<file path="src/rtl/buffer_metrics_unit_if.sv">
// buffer_metrics_unit_if: buffer snapshot inputs and metric outputs of the buffer metrics unit
interface buffer_metrics_unit_if;
  logic [17:0] buffer1_o;
  logic [17:0] buffer2_o;
  logic [17:0] buffer3_o;
  logic [17:0] buffer4_o;
  logic [2:0] L1;
  logic [2:0] L2;
  logic [2:0] L3;
  logic [2:0] L4;
  logic [5:0] RS;
  logic [5:0] LS;
  logic rel_mode;
  logic clk_out;
  logic tick;
  modport master (
    output buffer1_o, buffer2_o, buffer3_o, buffer4_o,
    input L1, L2, L3, L4, RS, LS, rel_mode, clk_out, tick
  );
  modport slave (
    input buffer1_o, buffer2_o, buffer3_o, buffer4_o,
    output L1, L2, L3, L4, RS, LS, rel_mode, clk_out, tick
  );
endinterface

</file>
<file path="src/rtl/buffer_metrics_unit.sv">
// buffer_metrics_unit: per-buffer valid counts, reliability/latency scores, mode and slow scheduling tick
module buffer_metrics_unit #(
  parameter int DIV_HALF = 75000000
) (
  input logic clk,
  input logic rst,
  buffer_metrics_unit_if.slave bus
);
  localparam int CW = DIV_HALF > 1 ? $clog2(DIV_HALF) : 1;
  localparam logic [CW-1:0] LAST = CW'(DIV_HALF - 1);
  function automatic logic [2:0] pop6(input logic [17:0] b);
    logic [2:0] n;
    n = '0;
    for (int k = 0; k < 6; k++) n = n + 3'(b[3*k]);
    return n;
  endfunction
  logic [2:0] w_l1, w_l2, w_l3, w_l4;
  logic [5:0] w_rs, w_ls;
  logic w_wrap;
  logic [2:0] r_l1, r_l2, r_l3, r_l4;
  logic [5:0] r_rs, r_ls;
  logic r_rel_mode, r_clk_out, r_tick;
  logic [CW-1:0] r_cnt;
  always_comb begin
    w_l1 = pop6(bus.buffer1_o);
    w_l2 = pop6(bus.buffer2_o);
    w_l3 = pop6(bus.buffer3_o);
    w_l4 = pop6(bus.buffer4_o);
    w_rs = 6'(w_l1 + 2 * w_l2 + 3 * w_l3 + 4 * w_l4);
    w_ls = 6'(4 * w_l1 + 3 * w_l2 + 2 * w_l3 + w_l4);
    w_wrap = r_cnt == LAST;
  end
  always_ff @(posedge clk) begin
    if (rst) begin
      r_l1 <= '0;
      r_l2 <= '0;
      r_l3 <= '0;
      r_l4 <= '0;
      r_rs <= '0;
      r_ls <= '0;
      r_rel_mode <= 1'b0;
      r_clk_out <= 1'b0;
      r_tick <= 1'b0;
      r_cnt <= '0;
    end else begin
      r_l1 <= w_l1;
      r_l2 <= w_l2;
      r_l3 <= w_l3;
      r_l4 <= w_l4;
      r_rs <= w_rs;
      r_ls <= w_ls;
      r_rel_mode <= w_rs >= w_ls;
      r_cnt <= w_wrap ? '0 : r_cnt + 1'b1;
      r_clk_out <= r_clk_out ^ w_wrap;
      r_tick <= w_wrap & ~r_clk_out;
    end
  end
  assign bus.L1 = r_l1;
  assign bus.L2 = r_l2;
  assign bus.L3 = r_l3;
  assign bus.L4 = r_l4;
  assign bus.RS = r_rs;
  assign bus.LS = r_ls;
  assign bus.rel_mode = r_rel_mode;
  assign bus.clk_out = r_clk_out;
  assign bus.tick = r_tick;
endmodule

</file>
<file path="src/flat_wrapper.sv">
// flat-port wrapper written by rule: the top's interface ports become plain ports
module buffer_metrics_unit_flat 
#(
  parameter int DIV_HALF = 75000000
)
  (clk, rst, bus_buffer1_o, bus_buffer2_o, bus_buffer3_o, bus_buffer4_o, bus_L1, bus_L2, bus_L3, bus_L4, bus_RS, bus_LS, bus_rel_mode, bus_clk_out, bus_tick);
  buffer_metrics_unit_if bus_i ();
  input logic clk;
  input logic rst;
  input wire logic [$bits(bus_i.buffer1_o)-1:0] bus_buffer1_o;
  input wire logic [$bits(bus_i.buffer2_o)-1:0] bus_buffer2_o;
  input wire logic [$bits(bus_i.buffer3_o)-1:0] bus_buffer3_o;
  input wire logic [$bits(bus_i.buffer4_o)-1:0] bus_buffer4_o;
  output wire logic [$bits(bus_i.L1)-1:0] bus_L1;
  output wire logic [$bits(bus_i.L2)-1:0] bus_L2;
  output wire logic [$bits(bus_i.L3)-1:0] bus_L3;
  output wire logic [$bits(bus_i.L4)-1:0] bus_L4;
  output wire logic [$bits(bus_i.RS)-1:0] bus_RS;
  output wire logic [$bits(bus_i.LS)-1:0] bus_LS;
  output wire logic [$bits(bus_i.rel_mode)-1:0] bus_rel_mode;
  output wire logic [$bits(bus_i.clk_out)-1:0] bus_clk_out;
  output wire logic [$bits(bus_i.tick)-1:0] bus_tick;
  assign bus_i.buffer1_o = bus_buffer1_o;
  assign bus_i.buffer2_o = bus_buffer2_o;
  assign bus_i.buffer3_o = bus_buffer3_o;
  assign bus_i.buffer4_o = bus_buffer4_o;
  assign bus_L1 = bus_i.L1;
  assign bus_L2 = bus_i.L2;
  assign bus_L3 = bus_i.L3;
  assign bus_L4 = bus_i.L4;
  assign bus_RS = bus_i.RS;
  assign bus_LS = bus_i.LS;
  assign bus_rel_mode = bus_i.rel_mode;
  assign bus_clk_out = bus_i.clk_out;
  assign bus_tick = bus_i.tick;
  buffer_metrics_unit #(.DIV_HALF(DIV_HALF)) u_core (.clk(clk), .rst(rst), .bus(bus_i));
endmodule
</file>
<file path="config.mk">
export PLATFORM = ihp-sg13g2
export DESIGN_NAME = buffer_metrics_unit_flat
export DESIGN_NICKNAME = d
export VERILOG_FILES = /design/src/rtl/buffer_metrics_unit_if.sv /design/src/rtl/buffer_metrics_unit.sv /design/src/flat_wrapper.sv
export SDC_FILE = /design/constraint.sdc
export NUM_CORES = 1
export LEC_CHECK = 0
export BUFFER_PORTS_ARGS = -buffer_cell sg13g2_buf_4
export CAP_MARGIN = 10
export CORE_MARGIN = 22
export CORE_UTILIZATION = 50
export CTS_BUF_LIST = sg13g2_buf_4
export DETAILED_ROUTE_END_ITERATION = 10
export PLACE_DENSITY = 0.83
export SLEW_MARGIN = 20
export SYNTH_ARGS = -nofsm -noshare
export SYNTH_HDL_FRONTEND = slang
export SYNTH_SLANG_ARGS = --single-unit
export TNS_END_PERCENT = 1
</file>
<file path="constraint.sdc">
create_clock -name clk -period 2.75 [get_ports clk]
set_clock_uncertainty 0.1 [all_clocks]
set_input_delay 0.55 -clock clk [delete_from_list [all_inputs] [get_ports clk]]
set_output_delay 0.55 -clock clk [all_outputs]
set_load 0.01 [all_outputs]
</file>
==> flow_metrics.py, run 1 <==
metrics = {
    "run_status": {
        "status": "finished, violations left",
        "violations": "setup timing",
    },
    "drt": {
        "drt_iter0_drc": 302,
        "wl_metal3_um": 6100,
        "routed_wl_um": 16100,
        "drcViolationCount": 0,
        "vias_per_cell": 5.71,
        "detail_route.wl_per_cell_um": 19.5,
        "ant_nets": 0,
        "firstDrtPassIters": 5,
        "wl_metal4_um": 916,
        "top_layer": "Metal4",
        "detailroute.via_count": 4720,
        "metal2_length_um": 9050,
    },
    "die": {
        "tap_cells": 0,
        "die_w_um": 172,
        "core_um2": 15900,
        "rows": 33,
        "die-area_um2": 29600,
        "start_util_pct": 51.5,
        "dieHeight_um": 172,
        "ios": 101,
    },
    "global_route": {
        "antenna_found_initial": 0,
        "grt_usage_pct": 7.50,
        "overflow": 0,
        "grt_max_degree": 9,
        "grt_pass1_wl_um": 26400,
        "grt_pass1_vias": 4576,
    },
    "timing": {
        "fmax_ghz": 0.361,
        "rsz0062_at_grt": "true",
        "setup_viol": 1,
        "whs_ps": 193,
        "worst_pin_slew_ps": 295,
        "maxSlewViolCount": 0,
        "slew_headroom_pct": 88.3,
        "fin_crit_sh_pct": 101,
        "drv_fanout": 0,
        "hold_viol_final": 0,
        "fin_ws_ps": -21.5,
        "layout_min_cycle_time_ps": 2770,
    },
    "flow_run": {
        "drv_cap": 0,
    },
    "placed_design": {
        "portBuffers": 52,
        "dp_hpwl_um": 13400,
        "place_area_um2": 9920,
        "place_congestion": 0.527,
        "placed_cells": 798,
    },
    "logic_synthesis": {
        "avgSynthCellArea_um2": 13.5,
        "netlist_area_um2": 8210,
        "synth_cell_type_count": 37,
        "ys_seq_area_share_pct": 32.2,
        "ys_warn_count": 1,
        "synthCells": 607,
        "ys_ff_latch": 54,
        "synth_ff_type": "dfrbpq_1",
    },
    "worst_setup_path": {
        "crit_type": "primary input to register",
        "worstSetupEndpointType": "register",
        "worstPathRequired_ps": 2760,
        "cp.arrival_ps": 2780,
        "startpoint_type": "primary input",
        "cp_max_fo": 6,
    },
    "finish": {
        "area.growth.synth_to_final_pct": 24.6,
        "final_layout_size_suffix_gt1_share_pct": 11.5,
        "seqCellArea_um2": 2650,
        "fin_util_pct": 64.2,
        "stdcell_area_um2": 10200,
        "antenna_cells": 0,
        "final_cell_count_no_fill": 826,
        "nets": 900,
        "nFillCells": 835,
        "multi_input_area_um2": 4970,
    },
    "clocking": {
        "path_clk_slew_ps": 50,
        "cts_max_level": 3,
        "cts_root_buf": "buf_4",
        "clock_latency_ps": 230,
        "cts.sinks": 54,
        "clockBufferDepth": 2,
        "cts_hold_buf": 0,
        "cts_buffers": 9,
        "cts_tree": "done",
    },
    "power": {
        "ir_drop_v": 0.00261,
        "p_leak_nw": 412,
        "p_total_mw": 2.82,
        "powerDensity_nw_per_um2": 276,
    },
    "min_path": {
        "holdCritPathClass": "register to register",
    },
}
## layer usage
layer	global-route usage, %	vias up
Metal5	0	-
Metal4	0.189	0
Metal3	10.1	183
Metal2	21.1	2038
Metal1	-	2499
## synthesized netlist by cell type (2+ instances only)
| cell | number | area share (%) |
|---|---|---|
| buf_2 | 15 | 1.7 |
| or2_1 | 5 | 0.55 |
| nor2b_1 | 11 | 1.2 |
| nor3_1 | 18 | 2.0 |
| xnor2_1 | 57 | 10 |
| and2_1 | 14 | 1.5 |
| and3_1 | 10 | 1.5 |
| nand2b_1 | 10 | 1.1 |
| buf_1 | 25 | 2.2 |
| a21oi_2 | 2 | 0.35 |
| xor2_1 | 19 | 3.4 |
| and4_1 | 2 | 0.35 |
| nand3b_1 | 8 | 1.2 |
| buf_4 | 4 | 0.71 |
| or4_1 | 11 | 1.9 |
| nand4_1 | 14 | 1.9 |
| nand2_1 | 49 | 4.3 |
| dfrbpq_1 | 54 | 32 |
| buf_8 | 2 | 0.57 |
| nand2_2 | 2 | 0.27 |
| nor2_1 | 91 | 8.0 |
| a22oi_1 | 8 | 1.1 |
| a21oi_1 | 43 | 4.8 |
| o21ai_1 | 33 | 3.6 |
| a21o_1 | 13 | 2.0 |
| or3_1 | 4 | 0.62 |
| inv_1 | 27 | 1.8 |
| nor4_1 | 7 | 0.93 |
| mux2_1 | 7 | 1.5 |
| a221oi_1 | 17 | 3.0 |
| nand3_1 | 19 | 2.1 |
## layout make-up
| cell class | count | share of cell area, % |
|---|---|---|
| timing repair buffer | 202 | 18.9 |
| sequential | 54 | 25.9 |
| clock buffer | 9 | 1.28 |
| tie | 54 | 3.83 |
| multi-input combinational | 478 | 48.6 |
| inverter | 27 | 1.44 |
| clock inverter | 2 | 0.106 |
## through the flow
step	setup slack [ps]	TNS [ps]
after floorplan	0.816	0
after global placement	-130	-248
after detailed placement	-228	-591
after CTS	7.72	0
after global routing	-163	-376
final	-21.5	-21.5
## timing repair
action                                  CTS  global route
hold endpoints to repair                  0             0
setup buffers                             0            17
resized for setup                         0            10
endpoints found under the setup margin    0             6
## worst max-delay path: stages
cell      delay, ps
buf_4            90
buf_8            80
xnor2_1          90
xnor2_1         140
xor2_1          180
and3_1          170
nand2_2          90
or4_1           220
nand4_1          60
buf_2            90
a21oi_2          50
or4_1           290
a221oi_1        170
nand4_1         200
o21ai_1         150
o21ai_1         100
a21oi_2          70
## sequential cells by signal, indices dropped and copies added (netlist names)
| register | count |
|---|---|
| u_core.bus.rel_mode | 1 |
| u_core.bus.tick | 1 |
| u_core.bus.L4 | 3 |
| u_core.bus.LS | 6 |
| u_core.bus.L3 | 3 |
| u_core.bus.L2 | 3 |
| u_core.bus.RS | 6 |
| u_core.bus.L1 | 3 |
| u_core.r_cnt | 27 |
| u_core.bus.clk_out | 1 |
## kinds of logic after synthesis
family                    after synthesis  share of synthesized area, %
other                                   1                        0.0884
DFF                                    54                          32.2
muxes                                   7                          1.55
xor gates and xnor gates               76                          13.4
buffers and inverters                  74                          7.49
AOI/OAI and AO/OA                     116                          14.8
and+or+nand+nor                       279                          30.4
## power by group
part / internal (mW) / switching [mW] / total [mW]
clock: 0.123 / 0.158 / 0.281
combinational: 0.625 / 0.706 / 1.33
sequential: 1.19 / 0.0200 / 1.21
total: 1.94 / 0.884 / 2.82
## path summary, 6_finish.rpt
path	from	to	slack (ps)	cells past startpoint
worst min-delay path	u_core.bus.clk_out	u_core.bus.tick	190	1
worst max register to register	u_core.r_cnt[0]	u_core.r_cnt[26]	320	13
worst max-delay path	bus_buffer2_o[9]	u_core.bus.rel_mode	-20	17
worst min register to register	u_core.bus.clk_out	u_core.bus.tick	190	1
## placed cells by master (no fill, tap or decap), drive strengths merged, types with 7 or more instances in the layout
cell type and count:
a21o 13, a21oi 45, a221oi 17, a22oi 8
and2 14, and3 10, buf 211, dfrbpq 54
inv 29, mux2 7, nand2 51, nand2b 10
nand3 19, nand3b 8, nand4 14, nor2 92
nor2b 12, nor3 19, nor4 8, o21ai 33
or4 11, tiehi 54, xnor2 57, xor2 19
(Power assumes the default switching activity.)
==> inputs of run 2 (changes only) <==
--- a/config.mk
+++ b/config.mk
@@ -11,7 +11,7 @@
 export CORE_UTILIZATION = 50
 export CTS_BUF_LIST = sg13g2_buf_4
 export DETAILED_ROUTE_END_ITERATION = 10
-export PLACE_DENSITY = 0.83
+export PLACE_DENSITY = 0.8
 export SLEW_MARGIN = 20
 export SYNTH_ARGS = -nofsm -noshare
 export SYNTH_HDL_FRONTEND = slang
==> constraint.sdc (replaced) <==
create_clock -name clk -period 3.2 [get_ports clk]
set_clock_uncertainty 0.1 [all_clocks]
set_input_delay 0.64 -clock clk [delete_from_list [all_inputs] [get_ports clk]]
set_output_delay 0.64 -clock clk [all_outputs]
set_load 0.01 [all_outputs]
==> flow_metrics.py, run 2 (synthesized netlist as in run 1, its figures left out) <==
metrics = {
    "worst_setup_path": {
        "r2r_start": "u_core.r_cnt[0]",
        "worstPathRequired_ps": 3210,
        "reg2reg_slack_ps": 610,
        "startpoint_type": "primary input",
        "cp_max_fo": 7,
        "r2r-end": "u_core.r_cnt[26]",
        "worstSetupEndpointType": "register",
        "reg2reg_depth": 13,
        "crit_type": "primary input to register",
        "cp.arrival_ps": 3020,
    },
    "die": {
        "tap_cells": 0,
        "die-area_um2": 29600,
        "ios": 101,
        "core_um2": 15900,
        "rows": 33,
        "dieHeight_um": 172,
        "die_w_um": 172,
        "start_util_pct": 51.5,
    },
    "timing": {
        "fin_crit_sh_pct": 94.3,
        "setup_viol": 0,
        "worst_pin_slew_ps": 270,
        "fin_tns_setup_ps": 0,
        "slew_headroom_pct": 89.2,
        "rsz0062_at_grt": "false",
        "maxSlewViolCount": 0,
        "hold_viol_final": 0,
        "fmax_ghz": 0.332,
        "layout_min_cycle_time_ps": 3020,
        "drv_fanout": 0,
    },
    "drt": {
        "firstDrtPassIters": 4,
        "drcViolationCount": 0,
        "detail_route.wl_per_cell_um": 20.7,
        "vias_per_cell": 6.00,
        "detailroute.via_count": 4341,
        "routed_wl_um": 15000,
        "drt_iter0_drc": 304,
        "ant_nets": 0,
    },
    "finish": {
        "final_cell_count_no_fill": 723,
        "fin_util_pct": 58.8,
        "final_cell_mix": "nor2_1, buf_4, xnor2_1",
        "nFillCells": 867,
        "largest_reg_flops": 27,
        "antenna_cells": 0,
        "regMostFlops": "u_core.r_cnt",
        "nets": 797,
        "final_common_cell": "nor2_1",
        "final_layout_size_suffix_gt1_share_pct": 9.82,
        "area.growth.synth_to_final_pct": 14.1,
    },
    "global_route": {
        "grtUsagemetal2_pct": 19.7,
        "grt_usage_pct": 7.07,
        "grt_max_degree": 9,
        "antenna_found_initial": 0,
        "grt_pass1_wl_um": 24900,
        "grt_pass1_vias": 4250,
        "grt_use_metal3_pct": 9.78,
        "busiest_layer": "Metal2",
        "grt_use_metal4_pct": 0,
        "overflow": 0,
    },
    "clocking": {
        "cts_tree": "done",
        "path_clk_slew_ps": 50,
        "cts_setup_buffers": 0,
        "cts_resized": 0,
        "cts_max_level": 3,
        "cts_buffers": 9,
        "clock_latency_ps": 230,
        "clockBufferDepth": 2,
        "cts_root_buf": "buf_4",
        "cts_hold_buf": 0,
        "cts.sinks": 54,
    },
    "min_path": {
        "hp-start": "u_core.bus.clk_out",
        "holdCritPathClass": "register to register",
        "hold_end": "u_core.bus.tick",
        "hold_path_depth": 1,
    },
    "placed_design": {
        "placed_cells": 710,
        "place_congestion": 0.514,
        "dp_hpwl_um": 12400,
        "portBuffers": 52,
    },
    "power": {
        "p_leak_nw": 456,
        "powerDensity_nw_per_um2": 242,
        "ir_drop_v": 0.00231,
    },
    "flow_run": {
        "drv_cap": 0,
    },
    "run_status": {
        "status": "finished, final reports clean",
    },
}
## run 2: stage by stage
stage | hold slack (ps) | cell area [um^2] | total power [mW] | setup slack [ps]
after global routing | 234 | 9370 | 2.41 | 31.1
final | 209 | 9370 | 2.27 | 184
after floorplan | 170 | 8590 | 1.76 | 304
after detailed placement | 194 | 9210 | 2.03 | -9.38
after CTS | 208 | 9350 | 2.27 | 234
after global placement | 180 | 9210 | 2.00 | 45.6
## run 2: layout make-up
class	count	area (um^2)	share of cell area, %
flip-flops and latches	54	2650	28.2
clock inverters	2	10.9	0.116
inverters	27	147	1.57
tie cells	54	392	4.18
clock buffers	9	131	1.39
repair buffers	99	1100	11.7
multi-input cells	478	4940	52.8
## run 2: worst max path at each step
stage / from / to / slack, ps / depth (start not counted)
after global routing: bus_buffer2_o[15] / u_core.bus.rel_mode / 30 / 18
after floorplan: bus_buffer2_o[15] / u_core.bus.rel_mode / 300 / 17
after detailed placement: bus_buffer2_o[6] / u_core.bus.rel_mode / -9 / 16
after CTS: bus_buffer2_o[6] / u_core.bus.rel_mode / 230 / 16
final: bus_buffer2_o[15] / u_core.bus.rel_mode / 180 / 16
after global placement: bus_buffer2_o[6] / u_core.bus.rel_mode / 50 / 16
## run 2: critical path, cell delays in order
cell	delay [ps]
buf_4	80
o21ai_1	160
nand3_1	110
nor2b_1	110
a21o_1	160
a221oi_1	200
buf_1	180
or4_1	130
nand4_1	160
or4_1	320
a221oi_1	200
nand4_1	210
buf_1	120
nor3_1	110
a21oi_1	70
a21oi_2	80
## run 2: power by group
part,total [mW],internal [mW],switching (mW)
clock network,0.239,0.106,0.133
registers,1.04,1.02,0.0171
logic,0.990,0.434,0.556
## run 2: routing by layer
layer | vias up | routed length (um)
Metal5 | - | 0
Metal3 | 127 | 6090
Metal2 | 1927 | 8340
Metal4 | 0 | 554
Metal1 | 2287 | -
==> inputs of run 3 (changes only) <==
--- a/config.mk
+++ b/config.mk
@@ -5,13 +5,14 @@
 export SDC_FILE = /design/constraint.sdc
 export NUM_CORES = 1
 export LEC_CHECK = 0
+export ABC_AREA = 1
 export BUFFER_PORTS_ARGS = -buffer_cell sg13g2_buf_4
 export CAP_MARGIN = 10
 export CORE_MARGIN = 22
 export CORE_UTILIZATION = 50
 export CTS_BUF_LIST = sg13g2_buf_4
 export DETAILED_ROUTE_END_ITERATION = 10
-export PLACE_DENSITY = 0.8
+export PLACE_DENSITY = 0.83
 export SLEW_MARGIN = 20
 export SYNTH_ARGS = -nofsm -noshare
 export SYNTH_HDL_FRONTEND = slang
==> flow_metrics.py, run 3 <==
metrics = {
    "finish": {
        "final_layout_size_suffix_gt1_share_pct": 19.4,
        "fin_util_pct": 62.4,
        "nets": 694,
        "stdcell_area_um2": 7780,
        "nFillCells": 680,
        "final_cell_mix": "nand2_1, nor2_1, inv_1",
        "regMostFlops": "u_core.r_cnt",
        "antenna_cells": 0,
        "area.growth.synth_to_final_pct": 20.0,
        "final_common_cell": "nand2_1",
        "largest_reg_flops": 27,
    },
    "power": {
        "p_total_mw": 2.13,
        "powerDensity_nw_per_um2": 274,
        "p_leak_nw": 331,
        "ir_drop_v": 0.00881,
    },
    "drt": {
        "drcViolationCount": 0,
        "firstDrtPassIters": 4,
        "drt_iter0_drc": 100,
        "routed_wl_um": 10900,
        "vias_per_cell": 5.07,
        "wl_metal3_um": 4250,
        "detailroute.via_count": 3142,
        "metal2_length_um": 6420,
        "detail_route.wl_per_cell_um": 17.7,
        "ant_nets": 0,
        "wl_metal4_um": 283,
    },
    "logic_synthesis": {
        "ys_ff_latch": 54,
        "synth_comb_area_leader": "simple AND/OR/NAND/NOR gates",
        "synth_mux_area_share_pct": 0,
        "synthXorXnorAreaFrac_pct": 7.61,
        "synthTopCellsByArea": "dfrbpq_1, nand2_1, nor2_1, xnor2_1, inv_1",
        "synth.largest_area_cell": "dfrbpq_1",
        "ys_seq_area_share_pct": 40.8,
        "yosys.area_share.simple_pct": 38.7,
        "synthMostInstantiatedCell": "nand2_1",
        "avgSynthCellArea_um2": 12.9,
        "synthTopCellsByCount": "nand2_1, nor2_1, inv_1, dfrbpq_1, nand3_1",
        "netlist_area_um2": 6490,
        "synth_compound_area_share_pct": 4.89,
        "synth_ff_type": "dfrbpq_1",
        "ys_warn_count": 1,
        "yosysTopAreaCellShare_pct": 40.8,
        "synthCells": 502,
        "synth_cell_type_count": 26,
    },
    "flow_run": {
        "drv_cap": 0,
    },
    "global_route": {
        "overflow": 0,
        "grt_usage_pct": 6.27,
        "antenna_found_initial": 0,
        "grt_pass1_vias": 3202,
        "grt_max_degree": 9,
        "grt_pass1_wl_um": 18000,
    },
    "clocking": {
        "cts_root_buf": "buf_4",
        "cts_setup_buffers": 0,
        "cts_max_level": 3,
        "clock_latency_ps": 240,
        "clockBufferDepth": 2,
        "cts_buffers": 9,
        "cts_tree": "done",
        "cts.sinks": 54,
        "cts_resized": 0,
        "cts_hold_buf": 0,
        "path_clk_slew_ps": 50,
    },
    "worst_setup_path": {
        "cp_max_fo": 6,
        "cp.arrival_ps": 2790,
        "worstPathRequired_ps": 3210,
        "crit_type": "primary input to register",
        "startpoint_type": "primary input",
        "worstSetupEndpointType": "register",
    },
    "timing": {
        "layout_min_cycle_time_ps": 2780,
        "whs_ps": 189,
        "hold_viol_final": 0,
        "maxSlewViolCount": 0,
        "worst_pin_slew_ps": 324,
        "setup_viol": 0,
        "fin_tns_setup_ps": 0,
        "drv_fanout": 0,
        "rsz0062_at_grt": "false",
        "fmax_ghz": 0.360,
        "slew_headroom_pct": 87.1,
        "fin_crit_sh_pct": 86.8,
    },
    "die": {
        "dieHeight_um": 158,
        "tap_cells": 0,
        "die-area_um2": 24900,
        "start_util_pct": 52.0,
        "core_um2": 12500,
        "rows": 29,
        "die_w_um": 158,
        "ios": 101,
    },
    "placed_design": {
        "place_area_um2": 7640,
        "dp_hpwl_um": 9210,
        "portBuffers": 52,
        "place_congestion": 0.531,
    },
    "run_status": {
        "status": "finished, final reports clean",
    },
    "min_path": {
        "holdCritPathClass": "register to register",
    },
}
==> run 3: cell count changes in the layout (fill, tap and decap cells not counted), sizes merged, moves of 19 or more <==
cell	previous run	this run
buf	108	69
nand2	51	113
xnor2	57	28
a21oi	45	26
o21ai	33	6
inv	29	81
==> run 3: cell type report <==
cell class	count	area [um^2]	share of cell area (%)
clock buffer	9	131	1.68
clock inverter	2	10.9	0.140
inverter	79	472	6.06
multi-input combinational	362	3320	42.7
sequential	54	2650	34.0
tie	54	392	5.03
timing repair buffer	60	813	10.4
==> run 3: kinds of logic (layout without fill, tap and decap cells) <==
family / count (synthesis) / count (layout)
compound gates: 32 / 32
other cells: 1 / 54
buf+inv: 85 / 150
simple gates: 296 / 296
xor+xnor: 34 / 34
flops: 54 / 54
==> run 3: layer usage <==
| layer | GRT usage (%) | share of wire, % | up-vias |
|---|---|---|---|
| Metal2 | 17.1 | 59 | 1308 |
| Metal4 | 0 | 2.6 | 0 |
| Metal3 | 8.97 | 39 | 67 |
| Metal5 | 0 | 0 | - |
| Metal1 | - | - | 1767 |
==> run 3: metrics by stage <==
step | instances | setup WS [ps]
6_report | 620 | 421
5_1_grt | 620 | 149
4_1_cts | 620 | 430
3_5_place_dp | 609 | 196
3_3_place_gp | 609 | 239
2_1_floorplan | 555 | 574
==> run 3: path summary, 6_finish.rpt <==
kind	slack (ps)	startpoint	cells after the start	to
worst min-delay path	190	u_core.r_cnt[0]	1	u_core.r_cnt[0]
worst max register to register	540	u_core.r_cnt[0]	34	u_core.r_cnt[26]
worst min register to register	190	u_core.r_cnt[0]	1	u_core.r_cnt[0]
worst max-delay path	420	bus_buffer2_o[3]	22	u_core.bus.rel_mode
==> run 3: worst max-delay path, stage by stage <==
cell and delay [ps]:
buf_4 70, nand2_2 60, nand3_1 80, nand3_1 150, nand2_2 70, nand2_1 80, nand2b_1 80, xor2_1 300
nor2_1 130, nand3_1 90, nand2_2 60, a21oi_1 140, nand3_1 160, nand2_1 90, nand2_2 70, nand3_1 60
nand3_1 120, nand2_1 70, nand2_1 50, nand2_1 50, nand2_1 60, a21oi_1 70
==> run 3: power breakdown <==
part / internal [mW] / switching (mW)
combinational: 0.359 / 0.479
clock: 0.106 / 0.146
sequential: 1.02 / 0.0161
